<file path="src/rtl/program_loader.sv">
// Streams program bytes into instruction memory: a start/length load request,
// one write per accepted byte, a running checksum and a core stall while loading.
module program_loader #(
  parameter logic [7:0] BASE_ADDRESS = 8'd0
) (
  input  logic       clock,
  input  logic       resetN,
  input  logic       start,
  input  logic [7:0] length,
  input  logic [7:0] byteIn,
  input  logic       byteValid,
  output logic       byteReady,
  output logic       writeEnable,
  output logic [7:0] writeAddress,
  output logic [7:0] writeData,
  output logic       cpuHold,
  output logic       busy,
  output logic       done,
  output logic [7:0] checksum
);

  localparam int unsigned CNT_W = 9;

  typedef enum logic [1:0] {
    S_IDLE   = 2'd0,
    S_LOAD   = 2'd1,
    S_FINISH = 2'd2
  } state_t;

  state_t             r_state;
  state_t             w_next_state;
  logic [CNT_W-1:0]   r_target;
  logic [CNT_W-1:0]   r_count;
  logic [CNT_W-1:0]   w_count_inc;
  logic [7:0]         r_checksum;
  logic               r_write_enable;
  logic [7:0]         r_write_address;
  logic [7:0]         r_write_data;
  logic               w_accept;
  logic               w_ready;
  logic               w_busy;
  logic               w_done;
  logic               w_begin;

  assign w_count_inc = r_count + CNT_W'(1);

  // Next-state and state-decoded outputs
  always_comb begin
    w_next_state = r_state;
    w_ready      = 1'b0;
    w_busy       = 1'b0;
    w_done       = 1'b0;
    w_accept     = 1'b0;
    w_begin      = 1'b0;
    case (r_state)
      S_IDLE: begin
        if (start) begin
          w_begin      = 1'b1;
          w_next_state = S_LOAD;
        end
      end
      S_LOAD: begin
        w_ready  = 1'b1;
        w_busy   = 1'b1;
        w_accept = byteValid;
        if (byteValid && (w_count_inc == r_target)) begin
          w_next_state = S_FINISH;
        end
      end
      S_FINISH: begin
        w_busy       = 1'b1;
        w_done       = 1'b1;
        w_next_state = S_IDLE;
      end
      default: w_next_state = S_IDLE;
    endcase
  end

  always_ff @(posedge clock) begin
    if (!resetN) begin
      r_state <= S_IDLE;
    end else begin
      r_state <= w_next_state;
    end
  end

  // Load bookkeeping and the registered memory write port; reset drops any pending write
  always_ff @(posedge clock) begin
    if (!resetN) begin
      r_target        <= '0;
      r_count         <= '0;
      r_checksum      <= '0;
      r_write_enable  <= 1'b0;
      r_write_address <= '0;
      r_write_data    <= '0;
    end else begin
      r_write_enable <= w_accept;
      if (w_begin) begin
        r_target   <= (length == 8'd0) ? CNT_W'(256) : CNT_W'(length);
        r_count    <= '0;
        r_checksum <= '0;
      end
      if (w_accept) begin
        r_write_address <= BASE_ADDRESS + r_count[7:0];
        r_write_data    <= byteIn;
        r_count         <= w_count_inc;
        r_checksum      <= r_checksum + byteIn;
      end
    end
  end

  assign byteReady    = w_ready;
  assign busy         = w_busy;
  assign cpuHold      = w_busy;
  assign done         = w_done;
  assign writeEnable  = r_write_enable;
  assign writeAddress = r_write_address;
  assign writeData    = r_write_data;
  assign checksum     = r_checksum;

endmodule

</file>
<file path="config.mk">
export PLATFORM = asap7
export DESIGN_NAME = program_loader
export DESIGN_NICKNAME = d
export VERILOG_FILES = /design/src/rtl/program_loader.sv
export SDC_FILE = /design/constraint.sdc
export NUM_CORES = 1
export LEC_CHECK = 0
export BUFFER_PORTS_ARGS = -buffer_cell BUFx2_ASAP7_75t_R
export CELL_PAD_IN_SITES_DETAIL_PLACEMENT = 1
export CELL_PAD_IN_SITES_GLOBAL_PLACEMENT = 1
export CORE_UTILIZATION = 35
export CORNER = TC
export CTS_CLUSTER_DIAMETER = 8
export DETAILED_ROUTE_END_ITERATION = 8
export PLACE_DENSITY = 0.78
export RECOVER_POWER = 50
export REMOVE_ABC_BUFFERS = 1
export SETUP_SLACK_MARGIN = 30.0
export SYNTH_ARGS = -nofsm -noshare
export SYNTH_HDL_FRONTEND = slang
export SYNTH_SLANG_ARGS = --single-unit
export TNS_END_PERCENT = 100
</file>
<file path="constraint.sdc">
# times in ps, capacitances in fF
create_clock -name clock -period 390 [get_ports clock]
set_clock_uncertainty 10 [all_clocks]
set_input_delay 0 -clock clock [delete_from_list [all_inputs] [get_ports clock]]
set_output_delay 0 -clock clock [all_outputs]
set_load 2 [all_outputs]
</file>
==> flow_metrics.env, run 1 <==
export IMPL_critical_path_arrival_ps=409
export IMPL_critical_path_startpoint_type="flop"
export IMPL_status="completed"
export IMPL_initial_utilization_pct=36.46
export IMPL_critical_path_top_cell_by_count="FAx1_ASAP7_75t_R"
export IMPL_power_frac_seq_pct=51.1
export IMPL_power_density_relative_to_cell_area_nw_per_um2=6842
export IMPL_nFillCells=683
export IMPL_ys_seq_elements=45
export IMPL_dp_worst_setup_slack_ps=13.59
export IMPL_grt_overflow_total=0
export IMPL_sequential_share_of_the_synthesized_area_pct=37.07
export IMPL_finalCritPeriodShare_pct=95.39
export IMPL_netSwitchingFraction_pct=29.38
export IMPL_drt_initial_drc_count=55
export IMPL_worst_setup_path_startpoint="checksum[0]"
export IMPL_cts_tree="done"
export IMPL_vdd_ir_drop_worst_mv=2.007
export IMPL_clk_pin_slew_ps=43
export IMPL_setup_viol=0
export IMPL_syn_inst_count=284
export IMPL_drt_first_pass_iters=4
export IMPL_number_of_warnings_reported_in_the_yosys_synthesis_log=1
export IMPL_launch_instance_of_the_worst_register_to_register_path="checksum[0]"
export IMPL_cpMaxStageDelayCell="DFFHQNx1_ASAP7_75t_R"
export IMPL_worst_setup_path_type="reg -> reg"
export IMPL_synth_most_common_cell="INVx1_ASAP7_75t_R"
export IMPL_cts_path_max_buffers=2
export IMPL_drt_total_wl_um=774
export IMPL_root_buffer="BUFx2_ASAP7_75t_R"
export IMPL_row_count=36
export IMPL_track_usage_pct=6.520
export IMPL_timing_worst_slew_pin_value_ps=158.3
export IMPL_synth_top_cell_area_share_pct=37.07
export IMPL_r2r_setup_slk_ps=18
export IMPL_ys_top_cells_by_count="50 x INVx1_ASAP7_75t_R, 45 x DFFHQNx1_ASAP7_75t_R, 31 x NAND2x1_ASAP7_75t_R"
export IMPL_floorplan_die_height_um=12.06
export IMPL_post_synth_instance_area_um2=35.40
export IMPL_core_area_um2=97.10
export IMPL_setup_worst_path_end="checksum[6]"
export IMPL_syn2layout_area_growth_pct=25.17
export IMPL_grt_start_max_net_pins=42
export IMPL_finalCriticalPeriod_ps=372.0
export IMPL_tritoncts_num_sinks=45
export IMPL_boundaryPins=49
export IMPL_finish_net_count=401
export IMPL_share_of_power_burned_in_combinational_logic_pct=26.8
export IMPL_routedWlPerCell_um=1.724
export IMPL_pwr_share_clk_pct=22.1
export IMPL_dr_total_vias=2750
export IMPL_async_flop_share_pct=0
export IMPL_synth_area_per_cell_um2=0.1246
export IMPL_p_leak_nw=39.49
export IMPL_critical_path_cell_sequence="INVx1 -> NAND2x1 -> FAx1 -> INVx1 -> FAx1 -> FAx1 -> MAJx2 -> MAJx2 -> XNOR2x2 -> AND4x1 -> OR3x1"
export IMPL_io_buffer_count=48
export IMPL_clk_insertion_delay_late_ps=57
export IMPL_internal_power_mw=0.2141
export IMPL_dpl_hpwl_um=540.6
export IMPL_timing_final_hold_violations=0
export IMPL_post_synth_top_area_cell="DFFHQNx1_ASAP7_75t_R"
export IMPL_ys_types=35
export IMPL_synth_flop_cell="DFFHQNx1_ASAP7_75t_R"
export IMPL_critPathRequiredTime_ps=427
export IMPL_final_antenna_net_count=0
export IMPL_critical_path_endpoint_type="flop"
export IMPL_slew_headroom_pct=50.52
export IMPL_antenna_diode_count=0
export IMPL_grt_pass1_vias=2739
export IMPL_cts_buffers=5
export IMPL_max_stage_delay_ps=61
export IMPL_post_synth_main_area_contributors="DFFHQNx1_ASAP7_75t_R 37%, OA211x2_ASAP7_75t_R 8.6%, NAND2x1_ASAP7_75t_R 7.7%"
export IMPL_setup_total_negative_slack_ps=0
export IMPL_drive_gt1_share_pct=46.68
export IMPL_hold_path_class="in -> reg"
export IMPL_timing_rr_end="checksum[6]"
export IMPL_gp_congestion=0.5142
export IMPL_drcViolationCount=0
export IMPL_vias_per_cell=6.125
export IMPL_dieWidth_um=12.06
export IMPL_crit_path_max_fanout=3
export IMPL_max_capacitance_violation_total=0
export IMPL_rr_worst_depth=11
export IMPL_timing_fmax_mhz=2688
export IMPL_floorplan_die_area_um2=145.4
export IMPL_net_switching_power_mw=0.08908
export IMPL_rsz0062_at_grt="true"
export IMPL_timing_final_ws_setup_ps=17.97
export IMPL_cts_htree_levels=2
export IMPL_global_route_wire_length_before_repair_um=1261
export IMPL_report_final_slew_viol_count=0
==> flip-flops by register name (all words and copies together), names as in the netlist <==
register and cells:
r_target 9, writeAddress 8, r_count 9, r_state 2, writeData 8, checksum 8, writeEnable 1
==> power groups by stage <==
stage               sequential, mW  clock (mW)  combinational (mW)
global placement             0.161           0              0.0715
global route                 0.155      0.0711              0.0855
finish                       0.155      0.0671              0.0812
CTS                          0.155      0.0672              0.0808
floorplan                    0.161           0              0.0515
detailed placement           0.161           0              0.0722
==> stage by stage <==
| stage | util (%) | hold slack (ps) | total power, mW | instances | cell area [um2] |
|---|---|---|---|---|---|
| after floorplan | - | -8.148 | 0.2123 | 268 | 34.00 |
| after global placement | 41.50 | 23.60 | 0.2325 | 396 | 40.30 |
| after detailed placement | 41.50 | 24.38 | 0.2333 | 396 | 40.30 |
| after CTS | 45.35 | 0.5206 | 0.3030 | 445 | 44.03 |
| after global routing | 45.63 | 0.5783 | 0.3121 | 449 | 44.31 |
| final | 45.63 | 2.198 | 0.3032 | 449 | 44.31 |
==> timing repair <==
item                                    in CTS  in global routing
resized for setup                            1                  0
hold buffers                                42                  3
endpoints found under the setup margin       1                  3
endpoints found under the hold margin       31                  2
setup buffers                                1                  1
pin swaps                                    2                  7
==> critical path, delay by kind of cell (launching register included) <==
kind	cells	cell delay (ps)
buffers and inverters	2	38
flip-flops	1	61
AND/OR/NAND/NOR	3	62
adder cells (fa/ha/maj)	5	161
XOR/XNOR	1	31
==> cell type report <==
cell class	count	area (um2)	share of cell area [%]
Multi-Input combinational cell	173	18.69	42.19
Sequential cell	45	13.12	29.62
Timing Repair Buffer	103	7.640	17.24
Inverter	50	2.187	4.936
Tap cell	72	2.100	4.738
Clock buffer	6	0.5686	1.283
==> logic make-up (layout without fill, tap and decap cells) <==
group                    after synthesis  count (layout)  share of synthesized area [%]
XOR/XNOR                              13              13                          6.013
AO/OA/AOI/OAI                         64              64                          20.22
AND/OR/NAND/NOR                       88              88                          22.98
adder cells (fa/ha/maj)                8               8                          3.583
buffers and inverters                 66             159                          10.13
flip-flops                            45              45                          37.07
==> metal layers <==
layer | GRT usage (%) | up-vias | share of wire [%] | wire length (um)
M1 | - | 1124 | - | -
M2 | 14.61 | 1499 | 42 | 326
M3 | 13.47 | 104 | 49 | 382
M4 | 2.036 | 23 | 6.3 | 49
M5 | 1.459 | 0 | 1.9 | 15
M6 | 0 | 0 | 0 | 0
M7 | 0 | - | 0 | 0
==> layout by cell type (no fill, tap or decap), drive strengths merged, types with 5 or more instances in the layout <==
cell    instances
DFFHQN         45
BUF           109
OR4             6
AND2            7
INV            50
AO21           14
OA21            7
AND3           10
XNOR2          10
OR3            12
MAJ             5
NAND2          31
OA211          26
NOR2           10
==> worst min path at each step <==
stage                          from            to  slack, ps  cells past startpoint
after floorplan              resetN   checksum[5]         -8                      1
after global placement    byteIn[0]  writeData[0]         24                      2
after detailed placement  byteIn[0]  writeData[0]         24                      2
after CTS                 byteIn[1]   checksum[1]        0.5                      5
after global routing      byteIn[3]  writeData[3]        0.6                      5
final                     byteIn[3]  writeData[3]          2                      5
Note: power is estimated with default switching activity, not from simulation.
==> run 2: changes to the inputs <==
--- a/config.mk
+++ b/config.mk
@@ -8,11 +8,11 @@
 export BUFFER_PORTS_ARGS = -buffer_cell BUFx2_ASAP7_75t_R
 export CELL_PAD_IN_SITES_DETAIL_PLACEMENT = 1
 export CELL_PAD_IN_SITES_GLOBAL_PLACEMENT = 1
-export CORE_UTILIZATION = 35
+export CORE_UTILIZATION = 40
 export CORNER = TC
 export CTS_CLUSTER_DIAMETER = 8
 export DETAILED_ROUTE_END_ITERATION = 8
-export PLACE_DENSITY = 0.78
+export PLACE_DENSITY = 0.85
 export RECOVER_POWER = 50
 export REMOVE_ABC_BUFFERS = 1
 export SETUP_SLACK_MARGIN = 30.0
==> run 2 against run 1 <==
  * Clock-buffer cell count up 1
  * Final area down 0.26%
  * Setup slack worse by 2.8 ps
  * Largest cell class unchanged
==> flow_metrics.env, run 2 (synthesis results as in run 1) <==
export IMPL_status="completed"
export IMPL_critical_path_endpoint_type="flop"
export IMPL_rsz0062_at_grt="true"
export IMPL_power_density_relative_to_cell_area_nw_per_um2=6832
export IMPL_boundaryPins=49
export IMPL_cts_buffers=5
export IMPL_timing_fmax_mhz=2668
export IMPL_drt_initial_drc_count=74
export IMPL_tritoncts_num_sinks=45
export IMPL_layout_cells_most_common="BUFx2_ASAP7_75t_R"
export IMPL_worst_setup_path_type="reg -> reg"
export IMPL_timing_final_hold_violations=0
export IMPL_root_buffer="BUFx2_ASAP7_75t_R"
export IMPL_global_route_wire_length_before_repair_um=1285
export IMPL_design_power_total_mw=0.3019
export IMPL_slew_headroom_pct=70.48
export IMPL_area_taken_by_flip_flops_and_latches_um2=13.12
export IMPL_max_stage_delay_ps=61
export IMPL_crit_path_max_fanout=3
export IMPL_routedWlPerCell_um=1.778
export IMPL_nFillCells=649
export IMPL_p_leak_nw=39.37
export IMPL_initial_utilization_pct=41.28
export IMPL_vdd_ir_drop_worst_mv=1.726
export IMPL_report_final_slew_viol_count=0
export IMPL_r2r_setup_slk_ps=15
export IMPL_timing_rr_end="checksum[6]"
export IMPL_pwr_share_clk_pct=21.8
export IMPL_timing_worst_slew_pin_value_ps=94.48
export IMPL_dr_total_vias=2808
export IMPL_vias_per_cell=6.296
export IMPL_timing_final_ws_setup_ps=15.12
export IMPL_finalCritPeriodShare_pct=96.12
export IMPL_setup_viol=0
export IMPL_clk_insertion_delay_late_ps=57
export IMPL_finish_net_count=400
export IMPL_largest_registers="r_count: 9 flops, r_target: 9 flops"
export IMPL_placed_cells=392
export IMPL_power_frac_seq_pct=51.3
export IMPL_cts_path_max_buffers=2
export IMPL_core_area_um2=85.76
export IMPL_final_antenna_net_count=0
export IMPL_gp_congestion=0.5417
export IMPL_dpl_hpwl_um=541
export IMPL_io_buffer_count=48
export IMPL_cts_tree="done"
export IMPL_row_count=34
export IMPL_antenna_diode_count=0
export IMPL_netSwitchingFraction_pct=29.97
export IMPL_floorplan_die_height_um=11.41
export IMPL_launch_instance_of_the_worst_register_to_register_path="checksum[0]"
export IMPL_worst_setup_path_startpoint="checksum[0]"
export IMPL_finalCriticalPeriod_ps=374.9
export IMPL_critical_path_top_cell_by_count="FAx1_ASAP7_75t_R"
export IMPL_max_capacitance_violation_total=0
export IMPL_drive_gt1_share_pct=46.83
export IMPL_critPathRequiredTime_ps=426
export IMPL_multi_input_area_um2=18.69
export IMPL_syn2layout_area_growth_pct=24.84
export IMPL_critical_path_cell_sequence="INVx1 -> NAND2x1 -> FAx1 -> INVx1 -> FAx1 -> FAx1 -> MAJx2 -> MAJx2 -> XNOR2x2 -> AND4x1 -> OR3x1"
export IMPL_drcViolationCount=0
export IMPL_share_of_power_burned_in_combinational_logic_pct=27.0
export IMPL_grt_start_max_net_pins=42
export IMPL_setup_total_negative_slack_ps=0
export IMPL_clk_pin_slew_ps=41
export IMPL_mostFrequentLayoutCells="98 x BUFx2_ASAP7_75t_R, 50 x INVx1_ASAP7_75t_R, 45 x DFFHQNx1_ASAP7_75t_R, 31 x NAND2x1_ASAP7_75t_R, 26 x OA211x2_ASAP7_75t_R"
export IMPL_track_usage_pct=7.403
export IMPL_floorplan_die_area_um2=130.1
export IMPL_net_switching_power_mw=0.09049
export IMPL_cts_htree_levels=2
export IMPL_setup_worst_path_end="checksum[6]"
export IMPL_dp_worst_setup_slack_ps=14.22
export IMPL_drt_total_wl_um=793
export IMPL_critical_path_arrival_ps=411
export IMPL_rr_worst_depth=11
export IMPL_cpMaxStageDelayCell="DFFHQNx1_ASAP7_75t_R"
export IMPL_dieWidth_um=11.41
export IMPL_instances_no_fill=446
export IMPL_grt_overflow_total=0
export IMPL_grt_pass1_vias=2709
export IMPL_critical_path_startpoint_type="flop"
export IMPL_internal_power_mw=0.2114
export IMPL_drt_first_pass_iters=2
export IMPL_hold_path_class="in -> reg"
[run 2: changes by cell type in the layout (fill, tap and decap cells not counted)]
cell	before	now
BUFx10_ASAP7_75t_R	1	0
BUFx2_ASAP7_75t_R	99	98
BUFx3_ASAP7_75t_R	9	10
BUFx4f_ASAP7_75t_R	0	1
INVx3_ASAP7_75t_R	0	1
[run 2: through the flow]
step                hold WS (ps)  util, %  cell area [um2]
detailed placement         23.88    46.85            40.18
CTS                        2.039    51.55            44.21
finish                     3.639    51.53            44.19
global placement           23.64    46.85            40.18
floorplan                 -8.148        -            34.00
global route               3.360    51.53            44.19
[run 2: what timing repair did]
item | CTS | global route
hold buffers | 44 | 0
setup buffers | 2 | 0
pin swaps | 3 | 1
resized for setup | 1 | 0
setup endpoints to repair | 2 | 3
endpoints found under the hold margin | 33 | 0
[run 2: worst min-delay path by stage]
| stage | endpoint | from | slack (ps) | cells past startpoint |
|---|---|---|---|---|
| 3_5_place_dp | writeData[0] | byteIn[0] | 24 | 2 |
| 3_3_place_gp | writeData[0] | byteIn[0] | 24 | 2 |
| 4_1_cts | checksum[0] | byteIn[0] | 2 | 5 |
| 6_report | checksum[0] | byteIn[0] | 4 | 5 |
| 2_1_floorplan | checksum[5] | resetN | -8 | 1 |
| 5_1_grt | checksum[0] | byteIn[0] | 3 | 5 |
[run 2: layer usage]
layer	wire (um)	global-route usage, %	vias up
M1	-	-	1123
M2	322	16.89	1536
M3	397	15.33	126
M4	53	1.773	23
M5	19	1.803	0
M6	0	0	0
M7	0	0	-
[run 2: worst max-delay path, delay by kind of cell, from the launching register on]
| family | cells | cell delay (ps) |
|---|---|---|
| fa+ha+maj | 5 | 162 |
| simple gates | 3 | 61 |
| flops | 1 | 61 |
| buf+inv | 2 | 39 |
| xor+xnor | 1 | 31 |
[run 2: power groups by stage]
stage	Combinational [mW]	Clock (mW)	Sequential [mW]
CTS	0.0811	0.0670	0.155
global placement	0.0712	0	0.161
global route	0.0855	0.0704	0.155
finish	0.0814	0.0658	0.155
detailed placement	0.0720	0	0.161
floorplan	0.0515	0	0.161
[run 2: layout make-up]
class | count | share of cell area, %
Sequential cell | 45 | 29.69
Timing Repair Buffer | 102 | 17.16
Tap cell | 68 | 4.487
Clock inverter | 1 | 0.1650
Multi-Input combinational cell | 173 | 42.30
Clock buffer | 7 | 1.254
Inverter | 50 | 4.949
